==> src/rtl/mem_stage_pkg.sv <==
// Shared definitions for the MEM stage: access-size codes, datapath widths and the MEM/WB record.
package mem_stage_pkg;

    localparam int DATA_W = 32;
    localparam int REG_W  = 5;

    localparam logic [1:0] ACC_WORD = 2'b00;
    localparam logic [1:0] ACC_HALF = 2'b01;
    localparam logic [1:0] ACC_BYTE = 2'b10;

    typedef struct packed {
        logic              effective;
        logic [DATA_W-1:0] pc;
        logic [DATA_W-1:0] ir;
        logic [DATA_W-1:0] r1_data;
        logic [DATA_W-1:0] r2_data;
        logic [REG_W-1:0]  rd_no;
        logic              regwrite;
        logic              syscall;
        logic              jal;
        logic [DATA_W-1:0] rd_data;
    } mem_wb_t;

endpackage

==> src/rtl/mem_stage_if.sv <==
// Bundle of EX/MEM inputs, data-RAM port and MEM/WB outputs around the MEM stage.
interface mem_stage_if
    import mem_stage_pkg::*;
#(
    parameter int ADDR_BITS = 12
);
    logic                 stall;
    logic                 flush;
    logic                 mem_effective;
    logic [DATA_W-1:0]    mem_pc;
    logic [DATA_W-1:0]    mem_ir;
    logic [DATA_W-1:0]    mem_alu_result;
    logic [DATA_W-1:0]    mem_r1_data;
    logic [DATA_W-1:0]    mem_r2_data;
    logic [REG_W-1:0]     mem_rd_no;
    logic                 mem_regwrite;
    logic                 mem_memtoreg;
    logic                 mem_memwrite;
    logic                 mem_syscall;
    logic                 mem_jal;
    logic [1:0]           mem_access;
    logic                 mem_extend;
    logic [DATA_W-1:0]    ram_data_out;
    logic [ADDR_BITS-3:0] ram_addr;
    logic [DATA_W-1:0]    ram_data_in;
    logic [3:0]           ram_sel;
    logic                 ram_rw;
    logic [DATA_W-1:0]    mem_redirect;
    logic                 wb_effective;
    logic [DATA_W-1:0]    wb_pc;
    logic [DATA_W-1:0]    wb_ir;
    logic [DATA_W-1:0]    wb_r1_data;
    logic [DATA_W-1:0]    wb_r2_data;
    logic [REG_W-1:0]     wb_rd_no;
    logic                 wb_regwrite;
    logic                 wb_syscall;
    logic                 wb_jal;
    logic [DATA_W-1:0]    wb_rd_data;
    logic [DATA_W-1:0]    load_num;
    logic [DATA_W-1:0]    store_num;
    logic                 misalign;

    modport master (
        output stall, flush, mem_effective, mem_pc, mem_ir, mem_alu_result,
               mem_r1_data, mem_r2_data, mem_rd_no, mem_regwrite, mem_memtoreg,
               mem_memwrite, mem_syscall, mem_jal, mem_access, mem_extend, ram_data_out,
        input  ram_addr, ram_data_in, ram_sel, ram_rw, mem_redirect, wb_effective,
               wb_pc, wb_ir, wb_r1_data, wb_r2_data, wb_rd_no, wb_regwrite,
               wb_syscall, wb_jal, wb_rd_data, load_num, store_num, misalign
    );

    modport slave (
        input  stall, flush, mem_effective, mem_pc, mem_ir, mem_alu_result,
               mem_r1_data, mem_r2_data, mem_rd_no, mem_regwrite, mem_memtoreg,
               mem_memwrite, mem_syscall, mem_jal, mem_access, mem_extend, ram_data_out,
        output ram_addr, ram_data_in, ram_sel, ram_rw, mem_redirect, wb_effective,
               wb_pc, wb_ir, wb_r1_data, wb_r2_data, wb_rd_no, wb_regwrite,
               wb_syscall, wb_jal, wb_rd_data, load_num, store_num, misalign
    );

endinterface

==> src/rtl/mem_stage_align.sv <==
// Byte-lane steering: store enables/replication and load extraction with zero/sign extension.
// MEM_MISALIGN_TRAP_EN: flag misaligned half/word addresses; undefined, the flag is tied 0.
module mem_align
    import mem_stage_pkg::*;
(
    input  logic [1:0]        addr_lo_i,
    input  logic [1:0]        access_i,
    input  logic              extend_i,
    input  logic [DATA_W-1:0] store_data_i,
    input  logic [DATA_W-1:0] ram_rdata_i,
    output logic [3:0]        sel_o,
    output logic [DATA_W-1:0] store_lanes_o,
    output logic [DATA_W-1:0] load_data_o,
    output logic              misaligned_o
);

    logic [7:0]  byte_v;
    logic [15:0] half_v;

    // The reserved access code behaves as a word access.
    always_comb begin
        sel_o         = 4'b1111;
        store_lanes_o = store_data_i;
        case (access_i)
            ACC_BYTE: begin
                sel_o         = 4'b0001 << addr_lo_i;
                store_lanes_o = {4{store_data_i[7:0]}};
            end
            ACC_HALF: begin
                sel_o         = addr_lo_i[1] ? 4'b1100 : 4'b0011;
                store_lanes_o = {2{store_data_i[15:0]}};
            end
            default: ;
        endcase
    end

    always_comb begin
        byte_v = ram_rdata_i[7:0];
        case (addr_lo_i)
            2'd1:    byte_v = ram_rdata_i[15:8];
            2'd2:    byte_v = ram_rdata_i[23:16];
            2'd3:    byte_v = ram_rdata_i[31:24];
            default: ;
        endcase
        half_v = addr_lo_i[1] ? ram_rdata_i[31:16] : ram_rdata_i[15:0];
        case (access_i)
            ACC_BYTE: load_data_o = {{24{extend_i & byte_v[7]}}, byte_v};
            ACC_HALF: load_data_o = {{16{extend_i & half_v[15]}}, half_v};
            default:  load_data_o = ram_rdata_i;
        endcase
    end

`ifdef MEM_MISALIGN_TRAP_EN
    always_comb begin
        misaligned_o = 1'b0;
        case (access_i)
            ACC_BYTE: misaligned_o = 1'b0;
            ACC_HALF: misaligned_o = addr_lo_i[0];
            default:  misaligned_o = |addr_lo_i;
        endcase
    end
`else
    assign misaligned_o = 1'b0;
`endif

endmodule

==> src/rtl/mem_stage.sv <==
// MEM stage: data-RAM access generation, MEM/WB pipeline register and load/store counters.
// Misalignment trapping follows MEM_MISALIGN_TRAP_EN inside mem_align.
module mem_stage
    import mem_stage_pkg::*;
#(
    parameter int ADDR_BITS = 12
)
(
    input  logic        clk,
    input  logic        rst_n,
    mem_stage_if.slave  bus
);

    logic [3:0]        sel;
    logic [DATA_W-1:0] store_lanes;
    logic [DATA_W-1:0] load_data;
    logic              misaligned;
    logic              bad_access;
    logic              commit;
    mem_wb_t           wb_q, wb_d;
    logic [DATA_W-1:0] load_num_q, load_num_d;
    logic [DATA_W-1:0] store_num_q, store_num_d;
    logic              misalign_q, misalign_d;

    mem_align u_align (
        .addr_lo_i     (bus.mem_alu_result[1:0]),
        .access_i      (bus.mem_access),
        .extend_i      (bus.mem_extend),
        .store_data_i  (bus.mem_r2_data),
        .ram_rdata_i   (bus.ram_data_out),
        .sel_o         (sel),
        .store_lanes_o (store_lanes),
        .load_data_o   (load_data),
        .misaligned_o  (misaligned)
    );

    // Only real memory operations can be misaligned; ALU results are arbitrary values.
    assign bad_access = (bus.mem_memtoreg | bus.mem_memwrite) & misaligned;
    assign commit     = bus.mem_effective & ~bus.stall & ~bus.flush;

    assign bus.ram_addr     = bus.mem_alu_result[ADDR_BITS-1:2];
    assign bus.ram_data_in  = store_lanes;
    assign bus.ram_sel      = bad_access ? 4'b0000 : sel;
    assign bus.ram_rw       = commit & bus.mem_memwrite & ~bad_access;
    assign bus.mem_redirect = bus.mem_alu_result;

    always_comb begin
        wb_d        = wb_q;
        load_num_d  = load_num_q + {{(DATA_W-1){1'b0}}, commit & bus.mem_memtoreg & ~bad_access};
        store_num_d = store_num_q + {{(DATA_W-1){1'b0}}, commit & bus.mem_memwrite & ~bad_access};
        misalign_d  = misalign_q | (commit & bad_access);
        if (bus.flush) begin
            wb_d = '0;
        end else if (!bus.stall) begin
            wb_d.effective = bus.mem_effective;
            wb_d.pc        = bus.mem_pc;
            wb_d.ir        = bus.mem_ir;
            wb_d.r1_data   = bus.mem_r1_data;
            wb_d.r2_data   = bus.mem_r2_data;
            wb_d.rd_no     = bus.mem_rd_no;
            wb_d.regwrite  = bus.mem_regwrite & ~bad_access;
            wb_d.syscall   = bus.mem_syscall;
            wb_d.jal       = bus.mem_jal;
            wb_d.rd_data   = bus.mem_memtoreg ? load_data : bus.mem_alu_result;
        end
    end

    always_ff @(posedge clk or negedge rst_n) begin
        if (!rst_n) begin
            wb_q        <= '0;
            load_num_q  <= '0;
            store_num_q <= '0;
            misalign_q  <= 1'b0;
        end else begin
            wb_q        <= wb_d;
            load_num_q  <= load_num_d;
            store_num_q <= store_num_d;
            misalign_q  <= misalign_d;
        end
    end

    assign bus.wb_effective = wb_q.effective;
    assign bus.wb_pc        = wb_q.pc;
    assign bus.wb_ir        = wb_q.ir;
    assign bus.wb_r1_data   = wb_q.r1_data;
    assign bus.wb_r2_data   = wb_q.r2_data;
    assign bus.wb_rd_no     = wb_q.rd_no;
    assign bus.wb_regwrite  = wb_q.regwrite;
    assign bus.wb_syscall   = wb_q.syscall;
    assign bus.wb_jal       = wb_q.jal;
    assign bus.wb_rd_data   = wb_q.rd_data;
    assign bus.load_num     = load_num_q;
    assign bus.store_num    = store_num_q;
    assign bus.misalign     = misalign_q;

endmodule

==> src/flat_wrapper.sv <==
// flat-port wrapper written by rule: the top's interface ports become plain ports
module mem_stage_flat import mem_stage_pkg::*;
#(
    parameter int ADDR_BITS = 12
)
  (clk, rst_n, bus_stall, bus_flush, bus_mem_effective, bus_mem_pc, bus_mem_ir, bus_mem_alu_result, bus_mem_r1_data, bus_mem_r2_data, bus_mem_rd_no, bus_mem_regwrite, bus_mem_memtoreg, bus_mem_memwrite, bus_mem_syscall, bus_mem_jal, bus_mem_access, bus_mem_extend, bus_ram_data_out, bus_ram_addr, bus_ram_data_in, bus_ram_sel, bus_ram_rw, bus_mem_redirect, bus_wb_effective, bus_wb_pc, bus_wb_ir, bus_wb_r1_data, bus_wb_r2_data, bus_wb_rd_no, bus_wb_regwrite, bus_wb_syscall, bus_wb_jal, bus_wb_rd_data, bus_load_num, bus_store_num, bus_misalign);
  mem_stage_if #(.ADDR_BITS(ADDR_BITS)) bus_i ();
  input  logic clk;
  input  logic rst_n;
  input wire logic [$bits(bus_i.stall)-1:0] bus_stall;
  input wire logic [$bits(bus_i.flush)-1:0] bus_flush;
  input wire logic [$bits(bus_i.mem_effective)-1:0] bus_mem_effective;
  input wire logic [$bits(bus_i.mem_pc)-1:0] bus_mem_pc;
  input wire logic [$bits(bus_i.mem_ir)-1:0] bus_mem_ir;
  input wire logic [$bits(bus_i.mem_alu_result)-1:0] bus_mem_alu_result;
  input wire logic [$bits(bus_i.mem_r1_data)-1:0] bus_mem_r1_data;
  input wire logic [$bits(bus_i.mem_r2_data)-1:0] bus_mem_r2_data;
  input wire logic [$bits(bus_i.mem_rd_no)-1:0] bus_mem_rd_no;
  input wire logic [$bits(bus_i.mem_regwrite)-1:0] bus_mem_regwrite;
  input wire logic [$bits(bus_i.mem_memtoreg)-1:0] bus_mem_memtoreg;
  input wire logic [$bits(bus_i.mem_memwrite)-1:0] bus_mem_memwrite;
  input wire logic [$bits(bus_i.mem_syscall)-1:0] bus_mem_syscall;
  input wire logic [$bits(bus_i.mem_jal)-1:0] bus_mem_jal;
  input wire logic [$bits(bus_i.mem_access)-1:0] bus_mem_access;
  input wire logic [$bits(bus_i.mem_extend)-1:0] bus_mem_extend;
  input wire logic [$bits(bus_i.ram_data_out)-1:0] bus_ram_data_out;
  output wire logic [$bits(bus_i.ram_addr)-1:0] bus_ram_addr;
  output wire logic [$bits(bus_i.ram_data_in)-1:0] bus_ram_data_in;
  output wire logic [$bits(bus_i.ram_sel)-1:0] bus_ram_sel;
  output wire logic [$bits(bus_i.ram_rw)-1:0] bus_ram_rw;
  output wire logic [$bits(bus_i.mem_redirect)-1:0] bus_mem_redirect;
  output wire logic [$bits(bus_i.wb_effective)-1:0] bus_wb_effective;
  output wire logic [$bits(bus_i.wb_pc)-1:0] bus_wb_pc;
  output wire logic [$bits(bus_i.wb_ir)-1:0] bus_wb_ir;
  output wire logic [$bits(bus_i.wb_r1_data)-1:0] bus_wb_r1_data;
  output wire logic [$bits(bus_i.wb_r2_data)-1:0] bus_wb_r2_data;
  output wire logic [$bits(bus_i.wb_rd_no)-1:0] bus_wb_rd_no;
  output wire logic [$bits(bus_i.wb_regwrite)-1:0] bus_wb_regwrite;
  output wire logic [$bits(bus_i.wb_syscall)-1:0] bus_wb_syscall;
  output wire logic [$bits(bus_i.wb_jal)-1:0] bus_wb_jal;
  output wire logic [$bits(bus_i.wb_rd_data)-1:0] bus_wb_rd_data;
  output wire logic [$bits(bus_i.load_num)-1:0] bus_load_num;
  output wire logic [$bits(bus_i.store_num)-1:0] bus_store_num;
  output wire logic [$bits(bus_i.misalign)-1:0] bus_misalign;
  assign bus_i.stall = bus_stall;
  assign bus_i.flush = bus_flush;
  assign bus_i.mem_effective = bus_mem_effective;
  assign bus_i.mem_pc = bus_mem_pc;
  assign bus_i.mem_ir = bus_mem_ir;
  assign bus_i.mem_alu_result = bus_mem_alu_result;
  assign bus_i.mem_r1_data = bus_mem_r1_data;
  assign bus_i.mem_r2_data = bus_mem_r2_data;
  assign bus_i.mem_rd_no = bus_mem_rd_no;
  assign bus_i.mem_regwrite = bus_mem_regwrite;
  assign bus_i.mem_memtoreg = bus_mem_memtoreg;
  assign bus_i.mem_memwrite = bus_mem_memwrite;
  assign bus_i.mem_syscall = bus_mem_syscall;
  assign bus_i.mem_jal = bus_mem_jal;
  assign bus_i.mem_access = bus_mem_access;
  assign bus_i.mem_extend = bus_mem_extend;
  assign bus_i.ram_data_out = bus_ram_data_out;
  assign bus_ram_addr = bus_i.ram_addr;
  assign bus_ram_data_in = bus_i.ram_data_in;
  assign bus_ram_sel = bus_i.ram_sel;
  assign bus_ram_rw = bus_i.ram_rw;
  assign bus_mem_redirect = bus_i.mem_redirect;
  assign bus_wb_effective = bus_i.wb_effective;
  assign bus_wb_pc = bus_i.wb_pc;
  assign bus_wb_ir = bus_i.wb_ir;
  assign bus_wb_r1_data = bus_i.wb_r1_data;
  assign bus_wb_r2_data = bus_i.wb_r2_data;
  assign bus_wb_rd_no = bus_i.wb_rd_no;
  assign bus_wb_regwrite = bus_i.wb_regwrite;
  assign bus_wb_syscall = bus_i.wb_syscall;
  assign bus_wb_jal = bus_i.wb_jal;
  assign bus_wb_rd_data = bus_i.wb_rd_data;
  assign bus_load_num = bus_i.load_num;
  assign bus_store_num = bus_i.store_num;
  assign bus_misalign = bus_i.misalign;
  mem_stage #(.ADDR_BITS(ADDR_BITS)) u_core (.clk(clk), .rst_n(rst_n), .bus(bus_i));
endmodule
==> config.mk <==
export PLATFORM = asap7
export DESIGN_NAME = mem_stage_flat
export DESIGN_NICKNAME = d
export VERILOG_FILES = /design/src/rtl/mem_stage_pkg.sv /design/src/rtl/mem_stage_if.sv /design/src/rtl/mem_stage_align.sv /design/src/rtl/mem_stage.sv /design/src/flat_wrapper.sv
export SDC_FILE = /design/constraint.sdc
export NUM_CORES = 1
export LEC_CHECK = 0
export BUFFER_PORTS_ARGS = -buffer_cell BUFx4_ASAP7_75t_R
export CAP_MARGIN = 20
export CORE_MARGIN = 2
export CORE_UTILIZATION = 25
export CORNER = TC
export DETAILED_ROUTE_END_ITERATION = 8
export REMOVE_ABC_BUFFERS = 1
export SYNTH_ARGS = -nofsm -noshare
export SYNTH_HDL_FRONTEND = slang
export SYNTH_HIERARCHICAL = 1
export SYNTH_MINIMUM_KEEP_SIZE = 0
export SYNTH_SLANG_ARGS = --single-unit
==> constraint.sdc <==
# times in ps, capacitances in fF
create_clock -name clk -period 612 [get_ports clk]
set_input_delay 91.8 -clock clk [delete_from_list [all_inputs] [get_ports clk]]
set_output_delay 91.8 -clock clk [all_outputs]
set_load 0.5 [all_outputs]
==> asap7_excerpts/config.mk <==
# Some lines of asap7/config.mk
# The design's config.mk overrides what is set with ?=.
export DONT_USE_CELLS          = *x1p*_ASAP7* *xp*_ASAP7*
export DONT_USE_CELLS          += SDF* ICG*
export IO_PLACER_H             ?= M4
export IO_PLACER_V             ?= M5
export MIN_ROUTING_LAYER       ?= M2
export MIN_CLK_ROUTING_LAYER   ?= M4
export MAX_ROUTING_LAYER       ?= M7
==> asap7_excerpts/tech.lef <==
# Some lines of asap7/lef/asap7_tech_1x_201209.lef
LAYER M2
  TYPE ROUTING ;
  DIRECTION HORIZONTAL ;
  WIDTH 0.018 ;
  PITCH 0.045 0.036 ;
END M2
LAYER M3
  TYPE ROUTING ;
  DIRECTION VERTICAL ;
  PITCH 0.036 ;
  WIDTH 0.018 ;
END M3
LAYER M4
  TYPE ROUTING ;
  DIRECTION HORIZONTAL ;
  PITCH 0.048 ;
  WIDTH 0.024 ;
END M4
LAYER M5
  TYPE ROUTING ;
  DIRECTION VERTICAL ;
  PITCH 0.048 ;
  WIDTH 0.024 ;
END M5
LAYER M6
  TYPE ROUTING ;
  DIRECTION HORIZONTAL ;
  PITCH 0.064 ;
  WIDTH 0.032 ;
END M6
LAYER M7
  TYPE ROUTING ;
  DIRECTION VERTICAL ;
  PITCH 0.064 ;
  WIDTH 0.032 ;
  TYPE ROUTING ;
  DIRECTION VERTICAL ;
END M7
# Some lines of asap7/lef/asap7sc7p5t_28_R_1x_220121a.lef
SITE asap7sc7p5t
  CLASS CORE ;
  SIZE 0.054 BY 0.270 ;
END asap7sc7p5t
==> asap7_excerpts/setRC.tcl <==
# Some lines of asap7/setRC.tcl
# kohm/um and fF/um, for estimates until the routed wires are extracted.
set_layer_rc -layer M2 -resistance 4.62311E-02 -capacitance 1.84542E-01
set_layer_rc -layer M3 -resistance 3.63251E-02 -capacitance 1.53955E-01
set_layer_rc -layer M4 -resistance 2.03083E-02 -capacitance 1.89434E-01
set_layer_rc -layer M5 -resistance 1.93005E-02 -capacitance 1.71593E-01
set_layer_rc -layer M6 -resistance 1.18619E-02 -capacitance 1.76146E-01
set_layer_rc -layer M7 -resistance 1.25311E-02 -capacitance 1.47030E-01
set_wire_rc -signal -resistance 3.23151E-02 -capacitance 1.73323E-01
set_wire_rc -clock -resistance 5.13971E-02 -capacitance 1.44549E-01
==> asap7_excerpts/cells.lib <==
/* Parts of the Liberty data used for synthesis and timing (excerpt, values as in the source).
   Cells: for some kinds of gate, the type with the most total area after synthesis of run 1. It
   also covers part of the worst setup path after layout of run 1. Delay tables are given for some
   arcs of that path, cut to the rows and columns near its slews and loads. Units and nominal
   conditions, the same in each file, are given once. Other cells, attributes and tables are
   omitted. */
/* asap7/lib/NLDM/asap7sc7p5t_AO_RVT_TT_nldm_211120.lib.gz */
library (asap7sc7p5t_AO_RVT_TT_nldm_211120) {
  delay_model : table_lookup;
  capacitive_load_unit (1,ff);
  leakage_power_unit : "1pW";
  time_unit : "1ps";
  voltage_unit : "1V";
  nom_temperature : 25;
  nom_voltage : 0.7;
  operating_conditions (PVT_0P7V_25C) {
    process : 1;
    temperature : 25;
    voltage : 0.7;
  }
  cell (AO21x1_ASAP7_75t_R) {
    area : 0.08748;
    leakage_power () {
      value : 121.333;
    }
    pin (Y) {
      direction : output;
      function : "(A1 * A2) + (B)";
    }
    pin (A1) {
      direction : input;
      capacitance : 0.556025;
    }
    pin (A2) {
      direction : input;
      capacitance : 0.57002;
    }
    pin (B) {
      direction : input;
      capacitance : 0.570737;
    }
  }
}
/* asap7/lib/NLDM/asap7sc7p5t_INVBUF_RVT_TT_nldm_220122.lib.gz */
library (asap7sc7p5t_INVBUF_RVT_TT_nldm_211120) {
  lu_table_template (delay_template_7x7_x1) {
    variable_1 : input_net_transition;
    variable_2 : total_output_net_capacitance;
  }
  cell (BUFx4_ASAP7_75t_R) {
    area : 0.10206;
    pin (Y) {
      direction : output;
      function : "A";
      timing () {
        related_pin : "A";
        timing_sense : positive_unate;
        timing_type : combinational;
        cell_rise (delay_template_7x7_x1) {
          index_1 ("5, 10, 20");
          index_2 ("2.88, 5.76, 11.52, 23.04, 46.08, 92.16");
          values ( \
            "23.7587, 27.5835, 34.109, 46.0553, 69.2477, 115.287", \
            "25.4088, 29.4016, 35.8348, 47.7925, 71.0026, 117.017", \
            "28.9771, 32.7854, 39.2986, 51.2578, 74.4463, 120.468" \
          );
        }
      }
    }
    pin (A) {
      direction : input;
      capacitance : 0.538751;
    }
  }
  cell (INVx4_ASAP7_75t_R) {
    area : 0.08748;
    pin (Y) {
      direction : output;
      function : "!A";
      timing () {
        related_pin : "A";
        timing_sense : negative_unate;
        timing_type : combinational;
        cell_fall (delay_template_7x7_x1) {
          index_1 ("20, 40, 80");
          index_2 ("11.52, 23.04");
          values ( \
            "18.2537, 27.7135", \
            "24.3913, 34.9901", \
            "32.7445, 46.9008" \
          );
        }
      }
    }
    pin (A) {
      direction : input;
      capacitance : 2.33645;
    }
  }
}
/* asap7/lib/NLDM/asap7sc7p5t_SEQ_RVT_TT_nldm_220123.lib */
library (asap7sc7p5t_SEQ_RVT_TT_nldm_220123) {
  cell (DFFASRHQNx1_ASAP7_75t_R) {
    area : 0.37908;
    leakage_power () {
      value : 288.555;
    }
    pin (QN) {
      direction : output;
      function : "IQN";
    }
    pin (CLK) {
      direction : input;
      capacitance : 0.462899;
    }
    pin (D) {
      direction : input;
      capacitance : 0.561679;
    }
    pin (RESETN) {
      direction : input;
      capacitance : 0.73979;
    }
    pin (SETN) {
      direction : input;
      capacitance : 1.07945;
    }
    ff (IQN,IQNN) {
      clear : "!SETN";
      clocked_on : "CLK";
      next_state : "!D";
      preset : "!RESETN";
    }
  }
}
/* asap7/lib/NLDM/asap7sc7p5t_SIMPLE_RVT_TT_nldm_211120.lib.gz */
library (asap7sc7p5t_SIMPLE_RVT_TT_nldm_211120) {
  lu_table_template (delay_template_7x7_x1) {
    variable_1 : input_net_transition;
    variable_2 : total_output_net_capacitance;
  }
  cell (AND2x2_ASAP7_75t_R) {
    area : 0.08748;
    leakage_power () {
      value : 149.786;
    }
    pin (Y) {
      direction : output;
      function : "(A * B)";
      timing () {
        related_pin : "A";
        timing_sense : positive_unate;
        timing_type : combinational;
        cell_rise (delay_template_7x7_x1) {
          index_1 ("10, 20, 40");
          index_2 ("1.44, 2.88");
          values ( \
            "20.8447, 24.452", \
            "23.1758, 26.7769", \
            "27.0086, 30.6699" \
          );
        }
      }
    }
    pin (A) {
      direction : input;
      capacitance : 0.483326;
    }
    pin (B) {
      direction : input;
      capacitance : 0.526322;
    }
  }
  cell (NAND2x1_ASAP7_75t_R) {
    area : 0.08748;
    pin (Y) {
      direction : output;
      function : "(!A) + (!B)";
      timing () {
        related_pin : "A";
        timing_sense : negative_unate;
        timing_type : combinational;
        cell_rise (delay_template_7x7_x1) {
          index_1 ("40, 80, 160");
          index_2 ("0.72, 1.44, 2.88, 5.76, 11.52, 23.04");
          values ( \
            "21.3315, 25.3203, 32.1452, 43.7216, 66.2966, 111.945", \
            "29.1912, 34.8475, 43.9521, 58.3469, 81.6269, 126.7", \
            "40.4332, 48.1528, 60.5689, 80.4883, 110.823, 157.212" \
          );
        }
        cell_fall (delay_template_7x7_x1) {
          index_1 ("40, 80, 160");
          index_2 ("2.88, 5.76, 11.52");
          values ( \
            "21.5071, 30.6774, 47.2905", \
            "27.1652, 38.1793, 56.6533", \
            "34.4201, 48.9438, 71.4605" \
          );
        }
      }
    }
    pin (A) {
      direction : input;
      capacitance : 0.990183;
    }
    pin (B) {
      direction : input;
      capacitance : 0.990331;
    }
  }
}
# Cells and area after synthesis of run 1, for the excerpt's cell types
[synth_cells_by_type] cell="DFFASRHQNx1" n=234 total_area_um2=88.705
[synth_cells_by_type] cell="AND2x2" n=325 total_area_um2=28.431
[synth_cells_by_type] cell="AO21x1" n=211 total_area_um2=18.458
[synth_cells_by_type] cell="NAND2x1" n=45 total_area_um2=3.937
[synth_cells_by_type] cell="INVx4" n=1 total_area_um2=0.087
[synth_cells_by_type] cell="types not in the excerpt (28)" n=683 total_area_um2=56.468
[synth_cells_by_type] cell="all cells" n=1499 total_area_um2=196.086

# Worst setup path after layout of run 1, arc by arc
# Extracted parasitics: loads include the wires, and delays are computed at the effective capacitance, not at the whole load.
[layout_path_start] kind="input-to-output" input_arrival_ps=91.8
[layout_arcs] cell="BUFx4" arc="A->Y" edge_in_out="rise->rise" wire_delay_in_ps=0.1 input_slew_ps=0.3 output_load_fF=26.27 cell_delay_ps=44.5
[layout_arcs] cell="INVx4" arc="A->Y" edge_in_out="rise->fall" wire_delay_in_ps=2.2 input_slew_ps=69.8 output_load_fF=20.43 cell_delay_ps=36.8
[layout_arcs] cell="NAND2x1" arc="A->Y" edge_in_out="fall->rise" wire_delay_in_ps=7.6 input_slew_ps=62.4 output_load_fF=12.51 cell_delay_ps=77.5
[layout_arcs] cell="NAND2x1" arc="A->Y" edge_in_out="rise->fall" wire_delay_in_ps=2.3 input_slew_ps=125.9 output_load_fF=9.02 cell_delay_ps=54.0
[layout_arcs] cell="NAND2x1" arc="A->Y" edge_in_out="fall->rise" wire_delay_in_ps=0.3 input_slew_ps=80.3 output_load_fF=1.20 cell_delay_ps=33.0
[layout_arcs] cell="AND2x2" arc="A->Y" edge_in_out="rise->rise" wire_delay_in_ps=0.2 input_slew_ps=33.2 output_load_fF=0.71 cell_delay_ps=23.9
[layout_arcs] cell="BUFx4" arc="A->Y" edge_in_out="rise->rise" wire_delay_in_ps=0.1 input_slew_ps=9.1 output_load_fF=1.78 cell_delay_ps=23.5
[layout_path_end] arrival_time_ps=398.0 required_ps=520.2 setup_slack_ps=122.2

==> metrics.txt, run 1 <==
Final Slew Violations=0; top post-synthesis cells by area=DFFASRHQNx1 45%, AND2x2 14%, AO21x1 9.4%; critical-path cell list=BUFx4, INVx4, NAND2x1, NAND2x1, NAND2x1, AND2x2, BUFx4; RePlAce Congestion=0.598; worst setup margin=122 ps; Tcrit/Tclk final=80.0%; Slew HR=3.80%; RSZ-0062 raised after global routing=no; Hold Violations, Final=0; first-pass GRT wire length=9.66 mm; post-synthesis xor/xnor area fraction=5.18%; crit end category=output port; worst skew pair latency=90 ps; P&R area growth vs syn=35.1%; crit path kind=input pin to output port; vias in the first global route=14500; Vias/cell=6.52; top-area cell type share of the netlist area=45.2%; total grt overflow=0; port bufs=522; CP max-delay cell=NAND2x1; max_cap viols=0; CTS tree=done; wire length per cell=2.81 um; mean post-synth cell area=0.131 um^2; fill count=3759; largest stage delay on the critical path=77 ps; post-placement setup slack=127 ps; Die Wd=32.0 um; Final min period=490 ps; worst-margin pin slew=308 ps; hpwl dp=5.30 mm; final WL=6.80 mm; setup_tns=0 ps; status=completed; First DRT Iteration DRCs=378; Setup-failing EPs final=0; fmax=2040 MHz; dpl cell area=258 um^2; total CTS buffers=16; diode count=0; CTS root buffer=BUFx8; # nets final=2359; fin cells=2417; M3 routed WL=3.05 mm; worst min path class=input pin to async pin; Post-Synthesis Cells=1499; Antenna Nets Post-Route=0; Core ar.=776 um^2; Layout Skew=6.08 ps; largest net degree at the start of global routing=121; flip-flop and latch count after synthesis=234; CP Max Fanout=28; R2R Setup Slk=271 ps; drt first pass iters=4; Sink Count=234; most common cell type on the critical path=NAND2x1; Post-CTS Resized=0; PwrDens=3810 nW/um^2; worst path bufs/invs=3; post-synthesis instance area=196 um^2; startpoint types=input pin; post-synthesis cell type count=33; worst vdd ir=0.00202 V; adder-cell share of the synthesized area=0%; M4 WL=938 um; share of post-route cells with drive strength above 1=47.5%; GRT Util Overall=7.63%; CP Data Required Time=520 ps; cell area after layout=265 um^2; DRC Markers=0; CP Data Arrival Time=398 ps; # rows=103; I/O pin count=523; clk buf depth=3; effective utilization at floorplan=25.3%; die area=1020 um^2; Lkg Pwr=222 nW; Top delay family on crit path=simple AND/OR/NAND/NOR gates; placed insts=2387; simple-gate share of the synthesized area=23.4%; largest family of logic cells by synthesized area=simple AND/OR/NAND/NOR gates; H-Tree Depth=1; complex-gate fraction of the synthesized area=15.4%; clock-pin slew on the worst setup and hold paths=16 ps; post-synthesis sequential area ratio=45.2%; WL M2=2.30 mm; Die Span Y=32.0 um; Synth area leader=DFFASRHQNx1; Yosys warning total=34; via count=15800
-- flip-flops by register name, indices dropped and copies added (netlist names) --
register,cells
u_core/bus.wb_ir,32
u_core/bus.wb_pc,32
u_core/bus.wb_effective,1
u_core/bus.wb_regwrite,1
u_core/bus.misalign,1
u_core/bus.wb_rd_data,32
u_core/bus.wb_syscall,1
u_core/bus.wb_r1_data,32
u_core/bus.wb_r2_data,32
u_core/bus.wb_jal,1
u_core/bus.load_num,32
u_core/bus.wb_rd_no,5
u_core/bus.store_num,32
-- metal layers --
layer  part of all wire, %  track usage, %  up-vias
M7                       0               0        -
M6                       0               0        0
M5                     7.5            3.37        2
M4                      14            4.97      359
M3                      45            14.6     1070
M2                      34            14.7     8571
M1                       -               -     5757
-- what timing repair did --
action,CTS,global route
setup buffers,0,0
hold buffers,1,0
hold endpoints to repair,6,0
setup endpoints to repair,0,0
-- layout make-up --
type | instances | area (um^2) | share of cell area, %
tie cells | 235 | 10.3 | 3.88
clock buffers | 22 | 5.51 | 2.08
inverters | 253 | 11.2 | 4.24
well taps | 258 | 7.52 | 2.84
flip-flops and latches | 234 | 88.7 | 33.5
clock inverters | 6 | 0.554 | 0.209
multi-input cells | 876 | 86.1 | 32.5
repair buffers | 533 | 55.0 | 20.8
-- placed cells by master, fill, tap and decap left out, types with 3 or more instances in the layout --
| cell | instances |
|---|---|
| AO221x2 | 9 |
| OR5x1 | 15 |
| INVx1 | 248 |
| OA211x2 | 42 |
| OA21x2 | 3 |
| AND3x1 | 22 |
| AOI21x1 | 9 |
| AO221x1 | 20 |
| OAI21x1 | 3 |
| BUFx2 | 5 |
| INVx3 | 4 |
| OR3x1 | 37 |
| DFFASRHQNx1 | 234 |
| OR2x2 | 14 |
| XNOR2x2 | 60 |
| AND2x2 | 325 |
| BUFx16f | 14 |
| OR4x1 | 28 |
| BUFx4 | 520 |
| BUFx8 | 3 |
| NOR2x1 | 21 |
| BUFx3 | 4 |
| TIEHIx1 | 234 |
| XNOR2x1 | 3 |
| INVx4 | 3 |
| AO21x1 | 211 |
| NAND2x1 | 45 |
| BUFx6f | 5 |
| OA222x2 | 3 |
-- final timing paths --
check	start	to	cells past startpoint
worst max-delay path	bus_mem_access[0]	bus_ram_sel[2]	7
max in group asynchronous	rst_n	u_core/bus.wb_r1_data[13]$_DFFE_PN0P_	3
min in group clk	bus_mem_r1_data[4]	u_core/bus.wb_r1_data[4]$_DFFE_PN0P_	3
worst min-delay path	rst_n	u_core/bus.load_num[31]$_DFF_PN0_	2
worst max register to register	u_core/bus.load_num[1]$_DFF_PN0_	u_core/bus.load_num[27]$_DFF_PN0_	5
worst min register to register	u_core/bus.misalign$_DFF_PN0_	u_core/bus.misalign$_DFF_PN0_	1
-- Yosys cell counts (all sizes together) --
| master | n |
|---|---|
| TIELO | 1 |
| OR5 | 15 |
| TIEHI | 1 |
| AND4 | 2 |
| AND2 | 326 |
| OR2 | 14 |
| AOI21 | 9 |
| OR4 | 28 |
| INV | 253 |
| AO21 | 211 |
| OA21 | 3 |
| OR3 | 37 |
| XNOR2 | 63 |
| OA211 | 42 |
| BUF | 134 |
| NAND2 | 45 |
| AO211 | 1 |
| OA222 | 3 |
| DFFASRHQN | 234 |
| AND3 | 22 |
| OAI21 | 3 |
| NOR2 | 21 |
| AND5 | 2 |
| AO221 | 29 |
-- worst reg2reg max path: stages (launching register included) --
cell	delay, ps
DFFASRHQNx1	73
OR2x2	32
OR5x1	67
OR4x1	63
OR5x1	57
XNOR2x2	31
-- report_power, final --
part           leakage [nW]  internal [mW]  switching, mW
clock network          9.12          0.192          0.176
logic                   176          0.167          0.122
registers              36.5          0.334         0.0188
total                   222          0.693          0.317
-- cells by family after synthesis --
logic type	count (synthesis)
AO/OA/AOI/OAI	301
flip-flops	234
buffers and inverters	387
AND/OR/NAND/NOR	512
XOR/XNOR	63
other	2
-- metrics by stage --
stage          hold slack [ps]  util [%]  power (mW)
2_1_floorplan             53.9         -       0.497
3_3_place_gp              56.5      33.3       0.649
3_5_place_dp              58.5      33.3       0.651
4_1_cts                   16.1      34.1        1.02
5_1_grt                   11.2      34.1        1.05
6_report                  14.7      34.1        1.01
(Power assumes the default switching activity.)
==> run 2, diff against run 1 <==
Settings changed: ABC_AREA set to 1.
Clock period 612 ps to 415 ps, I/O delays scaled along.
==> metrics.txt, run 2 <==
top-area cell type share of the netlist area=47.4%; M4 WL=832 um; RSZ-0062 raised after global routing=no; M3 routed WL=2.95 mm; mean post-synth cell area=0.144 um^2; Most used DFF post-synth=DFFASRHQNx1; Slew HR=-10.6%; CTS tree=done; most frequent cells in the layout=521 x BUFx4, 260 x INVx1, 234 x DFFASRHQNx1, 234 x TIEHIx1, 167 x AO22x1; Post-synth top cells=260 x INVx1, 234 x DFFASRHQNx1, 167 x AO22x1, 106 x BUFx2, 76 x NAND2x1; worst skew pair latency=88 ps; effective utilization at floorplan=25.4%; First DRT Iteration DRCs=293; Synth area leader=DFFASRHQNx1; vias in the first global route=14200; Post-CTS Resized=0; post-synthesis cell type count=33; worst vdd ir=0.00474 V; port bufs=522; Die Wd=31.4 um; total grt overflow=0; fill count=3457; crit end category=output port; CP max-delay cell=OR3x1; Die Span Y=31.4 um; Vias/cell=6.47; max_cap viols=0; Setup-failing EPs final=0; flip-flop and latch count after synthesis=234; CP Data Arrival Time=296 ps; first-pass GRT wire length=9.29 mm; status=finished, violations left; post-synthesis sequential area ratio=47.4%; commonest non-fill, non-tap cell in the layout=BUFx4; Yosys warning total=34; total CTS buffers=16; fmax=2790 MHz; critical-path cell list=BUFx4, INVx2, NAND2x2, NAND2x2, INVx3, OR3x1, AND2x2, BUFx4; startpoint types=input pin; DRC Markers=0; PwrDens=5700 nW/um^2; count leader, synth=INVx1; Layout Skew=6.38 ps; worst setup margin=57.2 ps; die area=983 um^2; CTS root buffer=BUFx8; clk buf depth=3; Sink Count=234; largest stage delay on the critical path=38 ps; I/O pin count=523; Tcrit/Tclk final=86.2%; worst-margin pin slew=354 ps; RePlAce Congestion=0.570; Final min period=358 ps; hpwl dp=5.09 mm; Antenna Nets Post-Route=0; failing checks=max-slew violations; largest net degree at the start of global routing=102; H-Tree Depth=1; # nets final=2272; worst min path class=input pin to register; via count=15000; Lkg Pwr=212 nW; top post-synthesis cells by area=DFFASRHQNx1 47%, AO22x1 12%, INVx1 6.1%; wire length per cell=2.77 um; GRT Util Overall=7.57%; crit path kind=input pin to output port; drt first pass iters=4; Post-Synthesis Cells=1298; final WL=6.44 mm; post-synthesis instance area=187 um^2; CP Data Required Time=353 ps; P&R area growth vs syn=41.0%; Hold WS=4.09 ps; clock-pin slew on the worst setup and hold paths=18 ps; Hold Violations, Final=0; Core ar.=736 um^2; share of post-route cells with drive strength above 1=38.6%; setup_tns=0 ps; Final Slew Violations=57; # rows=100; post-placement setup slack=49.6 ps; post-synthesis async set-or-reset flop share=100%; diode count=0; WL M2=2.20 mm; CP Max Fanout=18
-- run 2: worst paths after layout --
| check | start | to | depth (start not counted) | slack, ps |
|---|---|---|---|---|
| worst max-delay path | bus_mem_access[1] | bus_ram_sel[3] | 8 | 57 |
| worst min-delay path | bus_mem_ir[0] | u_core/bus.wb_ir[0]$_DFFE_PN0P_ | 2 | 4 |
| worst max register to register | u_core/bus.load_num[1]$_DFF_PN0_ | u_core/bus.load_num[31]$_DFF_PN0_ | 4 | 126 |
| worst min register to register | u_core/bus.wb_r2_data[15]$_DFFE_PN0P_ | u_core/bus.wb_r2_data[15]$_DFFE_PN0P_ | 2 | 67 |
| max in group asynchronous | rst_n | u_core/bus.wb_ir[28]$_DFFE_PN0P_ | 4 | 278 |
| min in group asynchronous | rst_n | u_core/bus.wb_rd_data[7]$_DFFE_PN0P_ | 3 | 8 |
-- run 2: cells by family after synthesis --
logic type | count (synthesis) | synth area share [%]
AOI/OAI and AO/OA | 290 | 18.6
xor gates and xnor gates | 60 | 5.14
buffers and inverters | 382 | 11.2
DFF | 234 | 47.4
other | 2 | 0.0468
and+or+nand+nor | 330 | 17.6
-- run 2: area by class of cell --
type	instances	area (um^2)	share of cell area, %
clock buffer	22	5.98	2.27
clock inverter	6	0.569	0.216
inverter	267	11.9	4.51
multi-input combinational	680	77.3	29.3
sequential	234	88.7	33.6
tap	251	7.32	2.78
tie	235	10.3	3.90
timing repair buffer	628	61.7	23.4
-- run 2: power breakdown --
group	switching (mW)	leakage [nW]	internal (mW)
clock	0.261	9.97	0.310
combinational	0.180	164	0.212
sequential	0.0264	38.1	0.513
-- run 2: metal layers --
layer	track usage (%)	vias up
M7	0	-
M2	15.0	8207
M3	14.7	1066
M5	3.20	2
M1	-	5403
M4	4.43	350
M6	0	0
-- run 2: metrics by stage --
step	utilization (%)	cells	power (mW)	cell area, um^2
6_report	35.8	2323	1.50	264
3_5_place_dp	34.1	2210	0.931	251
5_1_grt	35.8	2323	1.56	264
4_1_cts	35.8	2322	1.52	264
3_3_place_gp	34.1	2210	0.930	251
2_1_floorplan	-	1416	0.713	188
-- run 2: what timing repair did --
item / CTS / global route
hold buffers: 84 / 1
setup buffers: 0 / 0
endpoints found under the hold margin: 126 / 1
-- run 2: worst max-delay path, delay by kind of cell --
kind | cells | cell delay (ps)
buf+inv | 4 | 119
simple gates | 4 | 104
==> run 3, diff against run 2 <==
Settings changed: CORE_ASPECT_RATIO set to 1.4.
==> metrics.txt, run 3 (synthesis gave the netlist of run 2 again) <==
H-Tree Depth=1; CP Max Fanout=19; Core ar.=741 um^2; DRC Markers=0; Hold Violations, Final=0; port bufs=522; clk buf depth=3; Setup-failing EPs final=0; combinational power share=27.0%; switching pwr=456 uW; uppermost layer routed=M5; sequential cell area=88.7 um^2; R2R Path End=u_core/bus.load_num[23]$_DFF_PN0_; I/O pin count=523; drt first pass iters=3; clock-pin slew on the worst setup and hold paths=16 ps; # rows=119; crit path kind=input pin to output port; CP startpoint=bus_mem_access[0]; critical-path cell list=BUFx4, INVx8, NAND2x2, NAND2x2, INVx3, OR3x1, AND2x2, BUFx4; Layout Skew=6.78 ps; CP Data Required Time=353 ps; diode count=0; Antenna Nets Post-Route=0; Die Span Y=36.4 um; fin cells=2255; setup_tns=0 ps; effective utilization at floorplan=25.2%; RePlAce Congestion=0.558; Hold Path Stages=2; final WL=6.49 mm; internal power=963 uW; CTS tree=done; Tcrit/Tclk final=92.5%; post-placement setup slack=32.8 ps; startpoint types=input pin; share of post-route cells with drive strength above 1=36.9%; Final Slew Violations=0; wire length per cell=2.88 um; Top delay family on crit path=buffers and inverters; worst setup margin=31.2 ps; reg2reg path depth=4; hpwl dp=5.22 mm; worst path bufs/invs=4; via count=14500; M3 routed WL=3.02 mm; Post-CTS Resized=0; worst-margin pin slew=249 ps; vias in the first global route=13800; Sink Count=234; largest net degree at the start of global routing=81; Die Wd=27.1 um; M4 WL=755 um; RSZ-0062 raised after global routing=no; largest stage delay on the critical path=44 ps; first-pass GRT wire length=9.17 mm; reg2reg start=u_core/bus.load_num[1]$_DFF_PN0_; Sw Ratio=32.2%; P&R area growth vs syn=38.2%; die area=986 um^2; placed insts=2195; fmax=2610 MHz; fill count=3436; hold path startpoint=bus_mem_r1_data[1]; worst min path class=input pin to register; R2R Setup Slk=129 ps; GRT Util Overall=7.57%; CP Data Arrival Time=322 ps; Lkg Pwr=206 nW; total CTS buffers=15; Clk network pwr share=35.0%; Slew HR=22.1%; Multi-input gate area=77.3 um^2; Vias/cell=6.45; most frequent cells in the layout=521 x BUFx4, 260 x INVx1, 234 x DFFASRHQNx1, 234 x TIEHIx1, 167 x AO22x1; worst skew pair latency=87 ps; # nets final=2219; CP max-delay cell=INVx3; status=completed; CTS root buffer=BUFx8; First DRT Iteration DRCs=321; crit end category=output port; PwrDens=5490 nW/um^2; WP depth=8; Reg power frac=38.0%; Hold Path End=u_core/bus.wb_r1_data[1]$_DFFE_PN0P_; worst vdd ir=0.00321 V; WL M2=2.11 mm; max_cap viols=0; Final min period=384 ps; commonest non-fill, non-tap cell in the layout=BUFx4; total grt overflow=0
run 3: how the worst max path moves through the flow:
| stage | end | slack (ps) |
|---|---|---|
| after floorplan | u_core/bus.wb_rd_data[0]$_DFFE_PN0P_ | -32 |
| after global placement | bus_ram_sel[3] | 38 |
| after detailed placement | bus_ram_sel[3] | 33 |
| after CTS | bus_ram_sel[3] | 33 |
| after global routing | bus_ram_sel[3] | 22 |
| final | bus_ram_sel[3] | 31 |
run 3: power groups by stage:
stage                     combinational (mW)  sequential (mW)  clock, mW
after detailed placement               0.381            0.551          0
after CTS                              0.387            0.540      0.509
after floorplan                        0.166            0.547          0
after global placement                 0.379            0.551          0
after global routing                   0.406            0.541      0.528
final                                  0.383            0.539      0.497
run 3: layout make-up:
cell class | count | area share (%)
flip-flops and latches | 234 | 34.3
multi-input cells | 680 | 29.9
repair buffers | 576 | 22.4
inverters | 267 | 4.60
tie cells | 235 | 3.98
well taps | 238 | 2.69
clock buffers | 18 | 1.82
clock inverters | 7 | 0.327
run 3: stage by stage:
step / instance area, um^2 / power (mW) / hold slack [ps] / util (%)
final: 258 / 1.42 / 6.64 / 34.9
after detailed placement: 250 / 0.932 / 67.8 / 33.8
after CTS: 258 / 1.44 / 0.0500 / 34.8
after global routing: 258 / 1.48 / 0.000978 / 34.9
after floorplan: 188 / 0.713 / 41.1 / -
after global placement: 250 / 0.930 / 66.6 / 33.8
run 3: routing by layer:
| metal | up-vias | global-route usage, % |
|---|---|---|
| M2 | 7935 | 14.2 |
| M5 | 0 | 3.75 |
| M3 | 967 | 15.2 |
| M1 | 5296 | - |
| M4 | 336 | 4.06 |
| M7 | - | 0 |
| M6 | 0 | 0 |
run 3: repair_timing:
| action | 4_1_cts | 5_1_grt |
|---|---|---|
| endpoints found under the hold margin | 65 | 10 |
| setup buffers | 0 | 0 |
| hold buffers | 25 | 10 |
